File: src/rtl/uart_loader_pkg.sv
// Shared types and default protocol codes for the UART row upload path.
// Used by the frame parser and its response sender.
package uart_loader_pkg;

  typedef enum logic [2:0] {
    IDLE,
    ROW_HI,
    ROW_LO,
    DATA,
    CSUM,
    END
  } state_t;

  localparam logic [7:0] DEF_SYNC_WORD   = 8'hA5;
  localparam logic [7:0] DEF_END_WORD    = 8'hDD;
  localparam logic [7:0] DEF_ACK_ROW     = 8'hCC;
  localparam logic [7:0] DEF_ACK_BLOCK   = 8'hAA;
  localparam logic [7:0] DEF_RESP_OK     = 8'hBC;
  localparam logic [7:0] DEF_ERR_END     = 8'h11;
  localparam logic [7:0] DEF_ERR_CSUM    = 8'h22;
  localparam logic [7:0] DEF_ERR_ROW     = 8'h33;
  localparam logic [7:0] DEF_ERR_TIMEOUT = 8'h44;

  // Bit width able to hold n distinct values, never narrower than one bit.
  function automatic int unsigned width_of(input int unsigned n);
    if (n <= 32'd2) return 1;
    return $clog2(n);
  endfunction

endpackage

File: src/rtl/uart_resp_sender.sv
// Single-slot response queue: holds the newest response code, waits ACK_DELAY
// cycles and then for an idle transmitter before issuing a tx_start strobe.
module uart_resp_sender
  import uart_loader_pkg::*;
#(
  parameter int unsigned ACK_DELAY = 16
) (
  input  logic       clk,
  input  logic       rst,
  input  logic       q_valid,
  input  logic [7:0] q_code,
  input  logic       tx_busy,
  output logic       tx_start,
  output logic [7:0] tx_data
);

  localparam int unsigned    DLY_W    = width_of(ACK_DELAY + 1);
  localparam logic [DLY_W-1:0] DLY_LAST = DLY_W'(ACK_DELAY);

  logic             pend_q, pend_d;
  logic [7:0]       code_q, code_d;
  logic [DLY_W-1:0] dly_q, dly_d;
  logic             tx_start_q, tx_start_d;
  logic [7:0]       tx_data_q, tx_data_d;

  // A new request always overwrites the slot and restarts the delay.
  always_comb begin
    pend_d     = pend_q;
    code_d     = code_q;
    dly_d      = dly_q;
    tx_start_d = 1'b0;
    tx_data_d  = tx_data_q;
    if (q_valid) begin
      pend_d = 1'b1;
      code_d = q_code;
      dly_d  = '0;
    end else if (pend_q) begin
      if (dly_q != DLY_LAST) begin
        dly_d = dly_q + 1'b1;
      end else if (!tx_busy) begin
        tx_start_d = 1'b1;
        tx_data_d  = code_q;
        pend_d     = 1'b0;
      end
    end
  end

  always_ff @(posedge clk) begin
    if (rst) begin
      pend_q     <= 1'b0;
      code_q     <= '0;
      dly_q      <= '0;
      tx_start_q <= 1'b0;
      tx_data_q  <= '0;
    end else begin
      pend_q     <= pend_d;
      code_q     <= code_d;
      dly_q      <= dly_d;
      tx_start_q <= tx_start_d;
      tx_data_q  <= tx_data_d;
    end
  end

  assign tx_start = tx_start_q;
  assign tx_data  = tx_data_q;

endmodule

File: src/rtl/uart_line_loader.sv
// Parses framed row uploads (sync, row, payload, checksum, end) from the UART
// byte stream, writes the payload into a line buffer and queues host responses.
module uart_line_loader
  import uart_loader_pkg::*;
#(
  parameter int unsigned LINE_BYTES     = 1920,
  parameter int unsigned ROW_MAX        = 479,
  parameter int unsigned ACK_EVERY      = 8,
  parameter int unsigned TIMEOUT_CYCLES = 1_000_000,
  parameter int unsigned ACK_DELAY      = 16,
  parameter logic [7:0]  SYNC_WORD      = DEF_SYNC_WORD,
  parameter logic [7:0]  END_WORD       = DEF_END_WORD,
  parameter logic [7:0]  ACK_ROW        = DEF_ACK_ROW,
  parameter logic [7:0]  ACK_BLOCK      = DEF_ACK_BLOCK,
  parameter logic [7:0]  RESP_OK        = DEF_RESP_OK,
  parameter logic [7:0]  ERR_END        = DEF_ERR_END,
  parameter logic [7:0]  ERR_CSUM       = DEF_ERR_CSUM,
  parameter logic [7:0]  ERR_ROW        = DEF_ERR_ROW,
  parameter logic [7:0]  ERR_TIMEOUT    = DEF_ERR_TIMEOUT,
  localparam int unsigned ROW_W         = width_of(ROW_MAX + 1),
  localparam int unsigned ADDR_W        = width_of(LINE_BYTES)
) (
  input  logic              clk,
  input  logic              rst,
  input  logic [7:0]        rx_data,
  input  logic              rx_valid,
  output logic [7:0]        tx_data,
  output logic              tx_start,
  input  logic              tx_busy,
  output logic [ROW_W-1:0]  row,
  output logic              wr_en,
  output logic [ADDR_W-1:0] wr_addr,
  output logic [7:0]        wr_data,
  output logic              frame_done,
  output logic              frame_err,
  output logic [7:0]        err_code,
  output logic              active
);

  localparam int unsigned CNT_W = ADDR_W + 1;
  localparam int unsigned BLK_W = width_of(ACK_EVERY);
  localparam int unsigned TMO_W = width_of(TIMEOUT_CYCLES + 1);

  localparam logic [CNT_W-1:0] CNT_LAST  = CNT_W'(LINE_BYTES - 1);
  localparam logic [BLK_W-1:0] BLK_LAST  = BLK_W'(ACK_EVERY - 1);
  localparam logic [TMO_W-1:0] TMO_LAST  = TMO_W'(TIMEOUT_CYCLES - 1);
  localparam logic [15:0]      ROW_LIMIT = 16'(ROW_MAX);

  state_t            state_q, state_d;
  logic [7:0]        row_hi_q, row_hi_d;
  logic [ROW_W-1:0]  row_q, row_d;
  logic [7:0]        csum_q, csum_d;
  logic [CNT_W-1:0]  cnt_q, cnt_d;
  logic [BLK_W-1:0]  blk_q, blk_d;
  logic              csum_err_q, csum_err_d;
  logic [TMO_W-1:0]  tmo_q, tmo_d;
  logic              wr_en_q, wr_en_d;
  logic [ADDR_W-1:0] wr_addr_q, wr_addr_d;
  logic [7:0]        wr_data_q, wr_data_d;
  logic              frame_done_q, frame_done_d;
  logic              frame_err_q, frame_err_d;
  logic [7:0]        err_code_q, err_code_d;
  logic              resp_valid_q, resp_valid_d;
  logic [7:0]        resp_code_q, resp_code_d;

  logic [15:0] row_val;
  assign row_val = {row_hi_q, rx_data};

  // A received byte always beats a timeout expiring in the same cycle.
  always_comb begin
    state_d      = state_q;
    row_hi_d     = row_hi_q;
    row_d        = row_q;
    csum_d       = csum_q;
    cnt_d        = cnt_q;
    blk_d        = blk_q;
    csum_err_d   = csum_err_q;
    wr_en_d      = 1'b0;
    wr_addr_d    = wr_addr_q;
    wr_data_d    = wr_data_q;
    frame_done_d = 1'b0;
    frame_err_d  = 1'b0;
    err_code_d   = err_code_q;
    resp_valid_d = 1'b0;
    resp_code_d  = resp_code_q;

    if (state_q == IDLE || rx_valid) tmo_d = '0;
    else                             tmo_d = tmo_q + 1'b1;

    if (rx_valid) begin
      case (state_q)
        IDLE: begin
          if (rx_data == SYNC_WORD) begin
            state_d    = ROW_HI;
            csum_d     = '0;
            cnt_d      = '0;
            blk_d      = '0;
            csum_err_d = 1'b0;
          end
        end
        ROW_HI: begin
          row_hi_d = rx_data;
          csum_d   = csum_q + rx_data;
          state_d  = ROW_LO;
        end
        ROW_LO: begin
          csum_d       = csum_q + rx_data;
          resp_valid_d = 1'b1;
          if (row_val > ROW_LIMIT) begin
            resp_code_d = ERR_ROW;
            err_code_d  = ERR_ROW;
            frame_err_d = 1'b1;
            state_d     = IDLE;
          end else begin
            row_d       = row_val[ROW_W-1:0];
            resp_code_d = ACK_ROW;
            state_d     = DATA;
          end
        end
        DATA: begin
          wr_en_d   = 1'b1;
          wr_addr_d = cnt_q[ADDR_W-1:0];
          wr_data_d = rx_data;
          csum_d    = csum_q + rx_data;
          cnt_d     = cnt_q + 1'b1;
          // The final payload byte is acknowledged by the frame response instead.
          if (cnt_q == CNT_LAST) begin
            state_d = CSUM;
          end else if (blk_q == BLK_LAST) begin
            blk_d        = '0;
            resp_valid_d = 1'b1;
            resp_code_d  = ACK_BLOCK;
          end else begin
            blk_d = blk_q + 1'b1;
          end
        end
        CSUM: begin
          csum_err_d = (rx_data != csum_q);
          state_d    = END;
        end
        END: begin
          resp_valid_d = 1'b1;
          state_d      = IDLE;
          if (rx_data != END_WORD) begin
            resp_code_d = ERR_END;
            frame_err_d = 1'b1;
          end else if (csum_err_q) begin
            resp_code_d = ERR_CSUM;
            frame_err_d = 1'b1;
          end else begin
            resp_code_d  = RESP_OK;
            frame_done_d = 1'b1;
          end
          err_code_d = resp_code_d;
        end
        default: state_d = IDLE;
      endcase
    end else if (state_q != IDLE && tmo_q == TMO_LAST) begin
      resp_valid_d = 1'b1;
      resp_code_d  = ERR_TIMEOUT;
      err_code_d   = ERR_TIMEOUT;
      frame_err_d  = 1'b1;
      state_d      = IDLE;
    end
  end

  always_ff @(posedge clk) begin
    if (rst) begin
      state_q      <= IDLE;
      row_hi_q     <= '0;
      row_q        <= '0;
      csum_q       <= '0;
      cnt_q        <= '0;
      blk_q        <= '0;
      csum_err_q   <= 1'b0;
      tmo_q        <= '0;
      wr_en_q      <= 1'b0;
      wr_addr_q    <= '0;
      wr_data_q    <= '0;
      frame_done_q <= 1'b0;
      frame_err_q  <= 1'b0;
      err_code_q   <= '0;
      resp_valid_q <= 1'b0;
      resp_code_q  <= '0;
    end else begin
      state_q      <= state_d;
      row_hi_q     <= row_hi_d;
      row_q        <= row_d;
      csum_q       <= csum_d;
      cnt_q        <= cnt_d;
      blk_q        <= blk_d;
      csum_err_q   <= csum_err_d;
      tmo_q        <= tmo_d;
      wr_en_q      <= wr_en_d;
      wr_addr_q    <= wr_addr_d;
      wr_data_q    <= wr_data_d;
      frame_done_q <= frame_done_d;
      frame_err_q  <= frame_err_d;
      err_code_q   <= err_code_d;
      resp_valid_q <= resp_valid_d;
      resp_code_q  <= resp_code_d;
    end
  end

  uart_resp_sender #(
    .ACK_DELAY(ACK_DELAY)
  ) u_sender (
    .clk     (clk),
    .rst     (rst),
    .q_valid (resp_valid_q),
    .q_code  (resp_code_q),
    .tx_busy (tx_busy),
    .tx_start(tx_start),
    .tx_data (tx_data)
  );

  assign row        = row_q;
  assign wr_en      = wr_en_q;
  assign wr_addr    = wr_addr_q;
  assign wr_data    = wr_data_q;
  assign frame_done = frame_done_q;
  assign frame_err  = frame_err_q;
  assign err_code   = err_code_q;
  assign active     = (state_q != IDLE);

endmodule
File: config.mk
export PLATFORM = ihp-sg13g2
export DESIGN_NAME = uart_line_loader
export DESIGN_NICKNAME = d
export VERILOG_FILES = /design/src/rtl/uart_loader_pkg.sv /design/src/rtl/uart_resp_sender.sv /design/src/rtl/uart_line_loader.sv
export SDC_FILE = /design/constraint.sdc
export NUM_CORES = 1
export LEC_CHECK = 0
export ABC_AREA = 0
export BUFFER_PORTS_ARGS = -buffer_cell sg13g2_buf_4
export CAP_MARGIN = 20
export CORE_ASPECT_RATIO = 0.75
export CORE_MARGIN = 20
export CORE_UTILIZATION = 59
export DETAILED_ROUTE_END_ITERATION = 10
export GPL_TIMING_DRIVEN = 0
export PLACE_DENSITY = 0.82
export REMOVE_ABC_BUFFERS = 1
export SLEW_MARGIN = 20
export SYNTH_ARGS = -nofsm -noshare
export SYNTH_HDL_FRONTEND = slang
export SYNTH_SLANG_ARGS = --single-unit
File: constraint.sdc
create_clock -name clk -period 2.1 [get_ports clk]
set_clock_uncertainty 0.05 [all_clocks]
set_input_delay 0.525 -clock clk [delete_from_list [all_inputs] [get_ports clk]]
set_output_delay 0.525 -clock clk [all_outputs]
set_load 0.005 [all_outputs]
File: ihp-sg13g2_excerpts/config.mk
# From ihp-sg13g2/config.mk (excerpt)
# A value set with ?= is a default, which the design's own settings replace.
export DONT_USE_CELLS += \
sg13g2_lgcp_1 \
sg13g2_sighold \
sg13g2_slgcp_1 \
sg13g2_dfrbp_2
export IO_PLACER_V ?= Metal2
export IO_PLACER_H ?= Metal3
export MIN_ROUTING_LAYER    ?= Metal2
export MAX_ROUTING_LAYER    ?= Metal5
File: ihp-sg13g2_excerpts/tech.lef
# From ihp-sg13g2/lef/sg13g2_tech.lef (excerpt)
LAYER Metal2
  TYPE ROUTING ;
  DIRECTION VERTICAL ;
  PITCH 0.48 ;
  WIDTH 0.20 ;
END Metal2
LAYER Metal3
  TYPE ROUTING ;
  DIRECTION HORIZONTAL ;
  PITCH 0.42 ;
  WIDTH 0.20 ;
END Metal3
LAYER Metal4
  TYPE ROUTING ;
  DIRECTION VERTICAL ;
  PITCH 0.48 ;
  WIDTH 0.20 ;
END Metal4
LAYER Metal5
  TYPE ROUTING ;
  DIRECTION HORIZONTAL ;
  PITCH 0.42 ;
  WIDTH 0.20 ;
END Metal5
# From ihp-sg13g2/lef/sg13g2_stdcell.lef (excerpt)
SITE CoreSite
  CLASS CORE ;
  SIZE 0.48 BY 3.78 ;
END CoreSite
File: ihp-sg13g2_excerpts/setRC.tcl
# From ihp-sg13g2/setRC.tcl (excerpt)
# kohm/um and pF/um, for estimates until the routed wires are extracted.
set_layer_rc -layer Metal2 -resistance 2.53519E-03 -capacitance 1.69121E-04
set_layer_rc -layer Metal3 -resistance 1.54329E-03 -capacitance 1.82832E-04
set_layer_rc -layer Metal4 -resistance 6.31424E-04 -capacitance 1.66454E-04
set_layer_rc -layer Metal5 -resistance 6.84051E-04 -capacitance 8.57431E-05
set_wire_rc -signal -resistance 2.07259E-03 -capacitance 1.73072E-04
set_wire_rc -clock -resistance 2.48603E-03 -capacitance 1.44812E-04
File: ihp-sg13g2_excerpts/cells.lib
/* An excerpt, not the whole library; the values are those that the flow read. It holds, for a
   selection of cell families, the type with the most total area after synthesis of run 1. It also
   covers part of the worst setup path after synthesis of run 1. Delay tables are given for some
   arcs of that path, cut to the rows and columns near its slews and loads. Where several tables fit
   an arc's edges, the slowest sets its delay; tables that set no delay on this path are left out.
   Other cells, attributes and tables are omitted. */
/* ihp-sg13g2/lib/sg13g2_stdcell_typ_1p20V_25C.lib */
library (sg13g2_stdcell_typ_1p20V_25C) {
  delay_model : table_lookup;
  capacitive_load_unit (1,pf);
  leakage_power_unit : "1pW";
  time_unit : "1ns";
  voltage_unit : "1V";
  input_threshold_pct_fall : 50;
  input_threshold_pct_rise : 50;
  nom_temperature : 25;
  nom_voltage : 1.2;
  output_threshold_pct_fall : 50;
  output_threshold_pct_rise : 50;
  slew_lower_threshold_pct_fall : 20;
  slew_lower_threshold_pct_rise : 20;
  slew_upper_threshold_pct_fall : 80;
  slew_upper_threshold_pct_rise : 80;
  operating_conditions (sg13g2_stdcell_typ_1p20V_25C) {
    process : 1;
    temperature : 25;
    voltage : 1.2;
  }
  lu_table_template (TIMING_DELAY_7x7ds1) {
    variable_1 : input_net_transition;
    variable_2 : total_output_net_capacitance;
  }
  cell (sg13g2_a21oi_1) {
    area : 9.072;
    cell_leakage_power : 114.477;
    pin (Y) {
      direction : "output";
      function : "!((A1*A2)+B1)";
      max_capacitance : 0.3;
    }
    pin (A1) {
      direction : "input";
      capacitance : 0.00301392;
    }
    pin (A2) {
      direction : "input";
      capacitance : 0.00304949;
    }
    pin (B1) {
      direction : "input";
      capacitance : 0.00287829;
    }
  }
  cell (sg13g2_a21oi_2) {
    area : 14.5152;
    pin (Y) {
      direction : "output";
      function : "!((A1*A2)+B1)";
      max_capacitance : 0.6;
      timing () {
        related_pin : "A2";
        timing_sense : negative_unate;
        timing_type : combinational;
        cell_rise (TIMING_DELAY_7x7ds1) {
          index_1 ("0.0966, 0.174, 0.3294");
          index_2 ("0.001, 0.0468, 0.078");
          values ( \
            "0.0785486, 0.218856, 0.309313", \
            "0.0945351, 0.246691, 0.338073", \
            "0.115043, 0.29586, 0.39299" \
          );
        }
      }
    }
    pin (A1) {
      direction : "input";
      capacitance : 0.00581304;
    }
    pin (A2) {
      direction : "input";
      capacitance : 0.00608028;
    }
    pin (B1) {
      direction : "input";
      capacitance : 0.00564011;
    }
  }
  cell (sg13g2_buf_16) {
    area : 45.36;
    pin (X) {
      direction : "output";
      function : "A";
      max_capacitance : 4.8;
      timing () {
        related_pin : "A";
        timing_sense : positive_unate;
        timing_type : combinational;
        cell_fall (TIMING_DELAY_7x7ds1) {
          index_1 ("0.0186, 0.0966, 0.174");
          index_2 ("0.001, 0.3744, 0.624");
          values ( \
            "0.0631229, 0.12956, 0.165312", \
            "0.100157, 0.167888, 0.203552", \
            "0.124746, 0.194519, 0.230303" \
          );
        }
      }
    }
    pin (A) {
      direction : "input";
      capacitance : 0.0170499;
    }
  }
  cell (sg13g2_dfrbpq_1) {
    area : 48.9888;
    cell_leakage_power : 510.516;
    pin (Q) {
      direction : "output";
      function : "IQ";
      max_capacitance : 0.3;
    }
    pin (CLK) {
      direction : "input";
      capacitance : 0.00276968;
    }
    pin (D) {
      direction : "input";
      capacitance : 0.00141962;
    }
    pin (RESET_B) {
      direction : "input";
      capacitance : 0.00508666;
    }
    ff (IQ,IQN) {
      clear : "RESET_B'";
      clocked_on : "CLK";
      next_state : "D";
    }
  }
  cell (sg13g2_nand2_1) {
    area : 7.2576;
    cell_leakage_power : 81.2456;
    pin (Y) {
      direction : "output";
      function : "!(A*B)";
      max_capacitance : 0.3;
    }
    pin (A) {
      direction : "input";
      capacitance : 0.00288593;
    }
    pin (B) {
      direction : "input";
      capacitance : 0.00297812;
    }
  }
  cell (sg13g2_nand3_1) {
    area : 9.072;
    pin (Y) {
      direction : "output";
      function : "!(A*B*C)";
      max_capacitance : 0.3;
      timing () {
        related_pin : "C";
        timing_sense : negative_unate;
        timing_type : combinational;
        cell_fall (TIMING_DELAY_7x7ds1) {
          index_1 ("0.0966, 0.174, 0.3294");
          index_2 ("0.001, 0.0234");
          values ( \
            "0.0828929, 0.223763", \
            "0.099889, 0.250183", \
            "0.123249, 0.295429" \
          );
        }
      }
    }
    pin (A) {
      direction : "input";
      capacitance : 0.00287977;
    }
    pin (B) {
      direction : "input";
      capacitance : 0.00300949;
    }
    pin (C) {
      direction : "input";
      capacitance : 0.00297917;
    }
  }
  cell (sg13g2_nor4_2) {
    area : 21.7728;
    pin (Y) {
      direction : "output";
      function : "!(A+B+C+D)";
      max_capacitance : 0.6;
      timing () {
        related_pin : "B";
        timing_sense : negative_unate;
        timing_type : combinational;
        cell_rise (TIMING_DELAY_7x7ds1) {
          index_1 ("0.0966, 0.174");
          index_2 ("0.001, 0.0468, 0.078");
          values ( \
            "0.131772, 0.407908, 0.592791", \
            "0.148284, 0.429142, 0.614416" \
          );
        }
      }
    }
    pin (A) {
      direction : "input";
      capacitance : 0.00575888;
    }
    pin (B) {
      direction : "input";
      capacitance : 0.00571716;
    }
    pin (C) {
      direction : "input";
      capacitance : 0.00567206;
    }
    pin (D) {
      direction : "input";
      capacitance : 0.00553397;
    }
  }
  cell (sg13g2_xor2_1) {
    area : 14.5152;
    pin (X) {
      direction : "output";
      function : "(A^B)";
      max_capacitance : 0.3;
      timing () {
        related_pin : "B";
        timing_sense : positive_unate;
        timing_type : combinational;
        when : "!A";
        cell_fall (TIMING_DELAY_7x7ds1) {
          index_1 ("0.0186, 0.0966, 0.174");
          index_2 ("0.001, 0.0234");
          values ( \
            "0.0809645, 0.141876", \
            "0.112178, 0.174534", \
            "0.133433, 0.197358" \
          );
        }
      }
    }
    pin (A) {
      direction : "input";
      capacitance : 0.00574527;
    }
    pin (B) {
      direction : "input";
      capacitance : 0.00513561;
    }
  }
}
# ---- Use of the excerpt's cells after synthesis of run 1
# cell_type n total_area_um2
set synth_cells_by_type {}
lappend synth_cells_by_type {dfrbpq_1 122 5976.6}
lappend synth_cells_by_type {nand2_1 104 754.8}
lappend synth_cells_by_type {a21oi_1 60 544.3}
lappend synth_cells_by_type {xor2_1 18 261.3}
lappend synth_cells_by_type {nand3_1 25 226.8}
lappend synth_cells_by_type {buf_16 3 136.1}
lappend synth_cells_by_type {nor4_2 3 65.3}
lappend synth_cells_by_type {a21oi_2 1 14.5}
lappend synth_cells_by_type {{types not in the excerpt (30)} 333 3381.6}
lappend synth_cells_by_type {{all cells} 669 11361.4}

# ---- Cell delays on the worst setup path before layout of run 1
# No wires, ideal clock.
dict set report synth_launch {
  path_kind {input-to-reg}
  port_arrival_ns 0.5250
}
# cell_type arc edges input_slew_ns output_load_pF cell_delay_ns out_arrival_ns
set synth_arcs {}
lappend synth_arcs {buf_16 A->X fall->fall 0.0000 0.0249 0.0585 0.5835}
lappend synth_arcs {nand3b_1 A_N->Y fall->fall 0.0200 0.0088 0.1246 0.7081}
lappend synth_arcs {nor4_2 B->Y fall->rise 0.0986 0.0113 0.1946 0.9026}
lappend synth_arcs {nand3_1 C->Y rise->fall 0.1585 0.0146 0.1863 1.0889}
lappend synth_arcs {a21oi_2 A2->Y fall->rise 0.1489 0.0287 0.1792 1.2681}
lappend synth_arcs {nand4_1 D->Y rise->fall 0.1512 0.0050 0.1548 1.4229}
lappend synth_arcs {xor2_1 B->X fall->fall 0.1017 0.0055 0.1260 1.5489}
lappend synth_arcs {nor2_2 B->Y fall->rise 0.0659 0.0014 0.0449 1.5938}
dict set report synth_capture {
  arrival_ns 1.5938
  required_time_ns 1.9288
  setup_slack_ns 0.3349
}

==> impl_results.md, run 1 <==
* Metal3 wire len at between 8 and 9 mm
* Port Buf Inserts at 60
* Root Buffer Master: buf_8
* Hpwl dp at ~15 mm
* RD Place Congestion at 0.517
* Synth top cells by count: dfrbpq_1 (122), nand2_1 (104), nor2_1 (67), a21oi_1 (60), buf_1 (37)
* Syn Inst Count at about 670
* Vias/cell at roughly 5.6
* I/O Pins at around 60
* Combinational share of power at roughly 3.4%
* Seq/Total Area, Yosys at approximately 53%
* Max Fclk at 519 MHz
* CTS tree: built
* Delay-heaviest family, CP: simple AND/OR/NAND/NOR gates
* Wire length on Metal2 at around 11 mm
* Initial antenna violation count at 0
* Worst skew pair latency at approximately 0.36 ns
* Switch share at around 16%
* Sw power at ~1.1 mW
* Max_cap viols at 0
* Total Die Area at 32,100 um^2
* N_taps at 0
* Largest area contributor in the synthesized netlist: dfrbpq_1
* Yosys reg bits at 122
* RSZ-0062 raised after global routing: false
* Routed wire length at 21.0 mm
* Final std cells w/o fill at about 900
* Cell mode on critical path: buf_1
* Setup slack, reg-to-reg at about 0.17 ns
* Clock group share of total power at around 48%
* Die width at roughly 200 um
* Most frequent cell after synthesis: dfrbpq_1
* Routed vias at between 5k and 6k
* Residual DRC at 0
* Setup crit end: cnt_q[9]
* First-pass GRT wire length at 33.8 mm
* DRT iter0 DRCs at between 200 and 250
* Vias in the first global route at around 5.2k
* Final setup viols at 0
* Pins over their fanout limit at 1
* Total GRT Usage at 8.97%
* Post-synthesis cell area at about 11,000 um^2
* DP Area at 12,800 um^2
* Buffers plus inverters on the worst setup path at 4
* Die span in y at between 150 and 200 um
* Core area at ~19,000 um^2
* Synth area leaders: dfrbpq_1 (53%), nand2_1 (6.6%), a21oi_1 (4.8%)
* Clk sinks at roughly 120
* Synth cell types at 38
* Worst-path fanout max at 8
* # rows at 31
* Final core occ at approximately 77%
* Leakage at between 300 and 400 nW
* Beginning of the worst register-to-register path: state_q[2]
* Internal power at between 5 and 6 mW
* Post-CTS setup repair buffer count at 0
* Metal4 WL post-DR at 728 um
* Yosys warning total at 1
* Fin. max-slew vios at 0
* H-tree depth at 5
* VDD IR max at approximately 6400 uV
* Layout cell share with drive strength beyond 1 at between 10 and 15%
* Sequential cell fraction of total power at between 40% and 50%
* Total iterations of the first detailed-routing run at 4
* Starting Density at between 60% and 70%
* Slew headroom at between 70% and 80%
* # diodes at 0
* Power per Cell Area at 459 nW/um^2
* R2r worst-path depth at 10
* Slew of the pin with the lowest slew margin at around 0.55 ns
* WP data arrival at about 2.1 ns
* Fin Setup TNS at 0 ns
* Failing checks: fanout limit
* CP endpoint kind: flip-flop
* Hold Fails Final Rpt at 0
* Final period util at 91.7%
* Grt ovf at 0
* Design Area, Final at ~14,000 um^2
* CP startpoint kind: flip-flop
* Yosys top cell area share at approximately 53%
* PostCTS Resize Cnt at 0
* Dominant synthesized flop cell: dfrbpq_1
* Critical Path Start: state_q[2]
* Setup CP Type: flip-flop to flip-flop
* Avg Inst Size Synth at roughly 17 um^2
* Crit-path cells: buf_1 -> nand3b_1 -> or2_2 -> buf_1 -> buf_1 -> a21oi_2 -> buf_1 -> nand4_1 -> xor2_1 -> nor2_2
* Area Growth Syn to Fin at 26.3%
* Worst path required time at 2.29 ns
* Hold_buf cts at 0
* Drt wl/cell at 23.3 um
* Post-route minimum period at 1.93 ns
* Status: finished with violations
* Hold Crit Class: flip-flop to flip-flop
* Slowest CP cell: nand3b_1
* Inserted Clock Buffers at 49
* Largest stage delay on the critical path at 0.29 ns
* Placed Cells at roughly 850
* Final ANT Viol Nets at 0
* Final net count at 909
* Largest net degree at the start of global routing at 17
* Critical path depth at 10
* Reg-to-reg endpoint: cnt_q[9]
* Clock Tree Buf Depth at 3
* Clock transition at the registers of the reported paths at approximately 0.020 ns
* Hold Path Cell Cnt at 2
placed cells by master (no fill, tap or decap), types with 6 or more instances in the layout:
master | netlist | layout
nor3_1 | 18 | 18
buf_4 | 0 | 60
a21oi_1 | 60 | 60
nor2b_1 | 9 | 9
and3_1 | 7 | 7
nand3_1 | 25 | 25
nor2_2 | 6 | 6
nand2_1 | 104 | 104
buf_8 | 9 | 33
dfrbpq_1 | 122 | 122
tiehi | 1 | 122
and2_1 | 25 | 25
nand4_1 | 16 | 16
nor2_1 | 67 | 67
buf_16 | 3 | 16
mux2_1 | 19 | 19
buf_1 | 37 | 47
xnor2_1 | 23 | 23
inv_1 | 20 | 26
o21ai_1 | 18 | 18
nand2b_1 | 16 | 16
a22oi_1 | 11 | 11
xor2_1 | 18 | 18
kinds of logic after synthesis:
| logic type | synth area share (%) |
|---|---|
| DFF | 52.6 |
| buffers and inverters | 6.61 |
| xor gates and xnor gates | 5.24 |
| AOI/OAI and AO/OA | 8.25 |
| other | 0.0639 |
| and+or+nand+nor | 24.0 |
| muxes | 3.21 |
sequential cells by signal, indices dropped and copies added, names as in the netlist, 3 cells and up:
signal	cells
wr_data	8
row	9
tmo_q	20
csum_q	8
resp_code_q	7
u_sender.tx_data	7
row_hi_q	8
cnt_q	12
state_q	3
wr_addr	11
blk_q	3
err_code	7
u_sender.code_q	7
u_sender.dly_q	5
worst reg2reg max path, stage by stage (launching register included):
cell and delay (ns):
dfrbpq_1 0.18, buf_1 0.15, nand3b_1 0.29, or2_2 0.21
buf_1 0.13, buf_1 0.17, a21oi_2 0.09, buf_1 0.17
nand4_1 0.17, xor2_1 0.14, nor2_2 0.05
how the worst min path moves through the flow:
stage,slack [ns],end,start
floorplan,0.22,u_sender.code_q[0],resp_code_q[0]
global placement,0.24,u_sender.code_q[0],resp_code_q[0]
detailed placement,0.24,u_sender.code_q[0],resp_code_q[0]
CTS,0.24,u_sender.code_q[0],resp_code_q[0]
global route,0.26,u_sender.code_q[4],resp_code_q[4]
finish,0.24,u_sender.code_q[0],resp_code_q[0]
power by group through the flow:
| stage | Sequential (mW) | Clock (mW) | Combinational [mW] |
|---|---|---|---|
| finish | 3.21 | 3.16 | 0.223 |
| global route | 3.21 | 3.29 | 0.248 |
| CTS | 3.21 | 3.17 | 0.216 |
| detailed placement | 3.23 | 0 | 0.214 |
| global placement | 3.23 | 0 | 0.189 |
| floorplan | 3.23 | 0 | 0.122 |
layer usage:
| layer | up-vias | share of wire [%] | GRT usage [%] |
|---|---|---|---|
| Metal1 | 2680 | - | - |
| Metal2 | 2264 | 54 | 23.2 |
| Metal3 | 143 | 42 | 13.7 |
| Metal4 | 2 | 3.5 | 0 |
| Metal5 | - | 0.038 | 0 |
area by class of cell:
| type | count | area, um^2 |
|---|---|---|
| Clock buffer | 49 | 1500 |
| Clock inverter | 6 | 32.7 |
| Fill cell | 761 | 4380 |
| Inverter | 21 | 116 |
| Multi-Input combinational cell | 474 | 4630 |
| Sequential cell | 122 | 5980 |
| Tie cell | 122 | 885 |
| Timing Repair Buffer | 107 | 1210 |
through the flow:
step	worst slack [ns]	hold WS (ns)	total power [mW]
3_5_place_dp	-0.123	0.238	3.44
4_1_cts	0.202	0.244	6.59
2_1_floorplan	0.378	0.216	3.35
6_report	0.174	0.243	6.58
5_1_grt	0.0175	0.258	6.75
3_3_place_gp	-0.341	0.236	3.42
No activity file was read; power rests on OpenSTA's default activity.
==> inputs of run 2 (changes only) <==
CORE_UTILIZATION = 60   (was 59)
CTS_BUF_LIST = sg13g2_buf_4 sg13g2_buf_8   (was not set)
PLACE_DENSITY = 0.83   (was 0.82)
==> impl_results.md, run 2 (synthesis results as in run 1) <==
* Status: finished with violations
* Failing checks: fanout limit
* Clk sinks at 122
* Final setup viols at 0
* RD Place Congestion at slightly above 0.5
* Max FFs per register at 20
* Final core occ at ~78%
* Port Buf Inserts at 60
* Final std cells w/o fill at around 900
* Slew of the pin with the lowest slew margin at around 0.54 ns
* Total iterations of the first detailed-routing run at 4
* Max Fclk at ~510 MHz
* H-tree depth at 5
* Hold Crit Class: flip-flop to flip-flop
* Total GRT Usage at approximately 9%
* Hpwl dp at 15.8 mm
* Routed vias at just over 5k
* Clock transition at the registers of the reported paths at 0.02 ns
* Worst Hold Margin at ~0.25 ns
* Wire length on Metal2 at about 11 mm
* Starting Density at about 63%
* Worst path required time at between 2 and 2.5 ns
* Inserted Clock Buffers at between 40 and 50
* Dpl ws at -0.405 ns
* Die width at around 200 um
* Residual DRC at 0
* Core area at about 18,000 um^2
* CTS tree: built
* Final net count at 904
* N_taps at 0
* Clock Tree Buf Depth at 3
* # rows at 30
* Metal4 WL post-DR at between 800 and 900 um
* Fin Setup TNS at 0 ns
* CP endpoint kind: flip-flop
* Setup CP Type: input pin to flip-flop
* Area Growth Syn to Fin at 23.0%
* Grt ovf at 0
* Metal4 GRT Util at less than 1%
* Design Area, Final at 14,000 um^2
* Final ANT Viol Nets at 0
* Drt wl/cell at 23.6 um
* DP Area at 12,800 um^2
* Fin. max-slew vios at 0
* Metal2 GRT Util at 23.3%
* Final period util at between 90% and 100%
* Post-CTS setup repair buffer count at 0
* WP data arrival at roughly 2.1 ns
* Root Buffer Master: buf_8
* PostCTS Resize Cnt at 1
* GR peak layer: Metal2
* Worst skew pair latency at about 0.3 ns
* Hold Fails Final Rpt at 0
* Layout cell share with drive strength beyond 1 at 14.2%
* Hold_buf cts at 0
* Max_cap viols at 0
* Design Power at about 5.9 mW
* Worst-path fanout max at 8
* Vias/cell at 5.69
* # diodes at 0
* Total Die Area at roughly 32,000 um^2
* CP startpoint kind: input pin
* First-pass GRT wire length at roughly 34 mm
* Pins over their fanout limit at 1
* Leakage at ~340 nW
* Grt Metal3 use at approximately 14%
* Post-route minimum period at 1.97 ns
* Metal3 wire len at 8.98 mm
* Slew headroom at 78.5%
* Vias in the first global route at approximately 5.3k
* VDD IR max at 4970 uV
* Placed Cells at 843
* RSZ-0062 raised after global routing: false
* Initial antenna violation count at 0
* Largest net degree at the start of global routing at 17
* Min setup slack post-route at roughly 0.13 ns
* I/O Pins at slightly above 60
* Largest register by flop count: tmo_q
* Die span in y at 159 um
* Power per Cell Area at 426 nW/um^2
* Routed wire length at 21.1 mm
* DRT iter0 DRCs at between 300 and 400
* Most frequent cells in the layout: dfrbpq_1 (122), tiehi (122), nand2_1 (104)
-- run 2: cell types whose count changed in the layout (fill, tap and decap cells not counted) --
cell | previous run | this run
buf_1 | 47 | 39
buf_2 | 0 | 3
buf_16 | 16 | 0
buf_8 | 33 | 49
-- run 2: cell type report --
cell class	instances	area, um^2
Clock buffer	49	1160
Clock inverter	6	32.7
Fill cell	756	3990
Inverter	21	116
Multi-Input combinational cell	474	4630
Sequential cell	122	5980
Tie cell	122	885
Timing Repair Buffer	102	1180
-- run 2: worst paths after layout --
path,start,end,slack (ns),depth (start not counted)
min reg2reg,resp_code_q[6],u_sender.code_q[6],0.25,2
min,resp_code_q[6],u_sender.code_q[6],0.25,2
max reg2reg,state_q[2],cnt_q[11],0.18,10
max,rx_valid,cnt_q[11],0.13,12
-- run 2: power by group --
group | internal (mW) | switching, mW
registers | 3.19 | 0.0168
clock network | 1.71 | 0.810
logic | 0.0769 | 0.145
total | 4.98 | 0.972
-- run 2: worst max-delay path: stages --
cell and delay [ns]:
buf_4 0.06, buf_1 0.15, buf_2 0.16, inv_2 0.09, or2_2 0.16, buf_1 0.16, buf_2 0.17, a21oi_2 0.08
buf_2 0.14, nand4_1 0.17, xor2_1 0.15, nor2_2 0.06
-- run 2: routing by layer --
metal	part of all wire, %	up-vias
Metal1	-	2656
Metal4	4.1	2
Metal3	43	162
Metal2	53	2275
Metal5	0.014	-
==> inputs of run 3 (changes only) <==
ABC_AREA = not set   (was 0)
CORE_UTILIZATION = 45   (was 60)
PLACE_DENSITY = not set   (was 0.83)
==> impl_results.md, run 3 (synthesis results as in run 1) <==
* Status: finished with violations
* Failing checks: fanout limit
* Final ANT Viol Nets at 0
* Max_cap viols at 0
* WP data arrival at about 2.1 ns
* Slowest CP cell: buf_2
* RD Place Congestion at 0.526
* H-tree depth at 5
* Root Buffer Master: buf_8
* # diodes at 0
* Min setup slack post-route at 0.134 ns
* Post-route minimum period at a little under 2 ns
* Inserted Clock Buffers at a little under 50
* Hpwl dp at ~16 mm
* Worst-path fanout max at 8
* Vias/cell at approximately 5.5
* Pins over their fanout limit at 1
* Slew headroom at 78.8%
* Cell mode on critical path: buf_1
* CTS tree: built
* Max Fclk at 509 MHz
* Final period util at a little over 90%
* Hold Crit Class: flip-flop to flip-flop
* Max FFs per register at 20
* Total iterations of the first detailed-routing run at 4
* Most frequent cells in the layout: dfrbpq_1 (122), tiehi (122), nand2_1 (104)
* Grt ovf at 0
* Largest net degree at the start of global routing at 17
* Leakage at between 700 and 800 nW
* Vias in the first global route at 5,142
* Fin. max-slew vios at 0
* Largest register by flop count: tmo_q
* Final setup viols at 0
* DRT iter0 DRCs at about 160
* Routed wire length at approximately 20 mm
* Core area at 24,200 um^2
* CP endpoint kind: flip-flop
* Area Growth Syn to Fin at 23.4%
* Final net count at 910
* Die span in y at approximately 180 um
* Setup CP Type: input pin to flip-flop
* Clock transition at the registers of the reported paths at ~0.02 ns
* Worst path required time at 2.23 ns
* # rows at 35
* Clock Tree Buf Depth at 3
* Total Die Area at about 40,000 um^2
* Port Buf Inserts at 60
* Total GRT Usage at under 10%
* Power per Cell Area at approximately 420 nW/um^2
* Crit-path cells: buf_4 -> buf_1 -> buf_2 -> inv_2 -> or2_2 -> buf_1 -> buf_1 -> a21oi_2 -> buf_1 -> nand4_1 -> xor2_1 -> nor2_2
* N_taps at 0
* Starting Density at between 40% and 50%
* CP startpoint kind: input pin
* Final core occ at between 50% and 60%
* Layout cell share with drive strength beyond 1 at about 14%
* Die width at about 220 um
* Dpl ws at -0.239 ns
* RSZ-0062 raised after global routing: false
* Hold Fails Final Rpt at 0
* Clk sinks at roughly 120
* Residual DRC at 0
* First-pass GRT wire length at 32.6 mm
* Drt wl/cell at approximately 23 um
* Largest stage delay on the critical path at roughly 0.18 ns
* Slew of the pin with the lowest slew margin at around 0.53 ns
* VDD IR max at between 10,000 and 15,000 uV
* Routed vias at between 4k and 5k
* I/O Pins at just over 60
* Worst skew pair latency at roughly 0.30 ns
* Initial antenna violation count at 0
run 3: changes by cell type in the layout (fill, tap and decap cells not counted), sizes merged:
cell	previous run	this run
buf	151	157
run 3: final cells by class:
| type | count | area (um^2) |
|---|---|---|
| Tie cell | 122 | 885 |
| Fill cell | 1300 | 10200 |
| Timing Repair Buffer | 108 | 1230 |
| Inverter | 21 | 116 |
| Clock buffer | 49 | 1160 |
| Sequential cell | 122 | 5980 |
| Clock inverter | 6 | 32.7 |
| Multi-Input combinational cell | 474 | 4630 |
run 3: what timing repair did:
action / CTS / global route
hold endpoints to repair: 0 / 0
setup buffers: 0 / 2
resized for setup: 0 / 1
setup endpoints to repair: 0 / 7
hold buffers: 0 / 0
run 3: critical path: cells and delay by family:
kind	cells	cell delay (ns)
compound gates	1	0.10
xor+xnor	1	0.13
buf+inv	7	0.95
simple gates	3	0.38
run 3: per-layer routing:
metal / vias up / GRT usage [%] / wire length [um]
Metal5: - / 0 / 13
Metal1: 2678 / - / -
Metal2: 2153 / 17.0 / 10500
Metal4: 6 / 0 / 481
Metal3: 90 / 11.7 / 9360
run 3: path summary, 6_finish.rpt:
check | start | cells after the start | slack, ns | to
setup / recovery | rx_valid | 12 | 0.13 | cnt_q[6]
hold / removal | resp_code_q[0] | 2 | 0.24 | u_sender.code_q[0]
setup reg to reg | state_q[2] | 10 | 0.22 | cnt_q[6]
hold reg to reg | resp_code_q[0] | 2 | 0.24 | u_sender.code_q[0]
run 3: per-stage QoR:
step,power [mW],cells,TNS [ns],area [um^2],hold slack (ns)
after floorplan,3.35,739,0,11600,0.216
after detailed placement,3.44,845,-1.85,12800,0.238
after global routing,6.11,902,0,14000,0.254
final,5.93,902,0,14000,0.243
after global placement,3.42,799,-12.76,12500,0.237
after CTS,5.96,900,0,14000,0.246
run 3: power by group:
group	switching, mW	internal [mW]	total [mW]
Clock	0.792	1.71	2.50
Combinational	0.141	0.0775	0.218
Sequential	0.0159	3.19	3.21
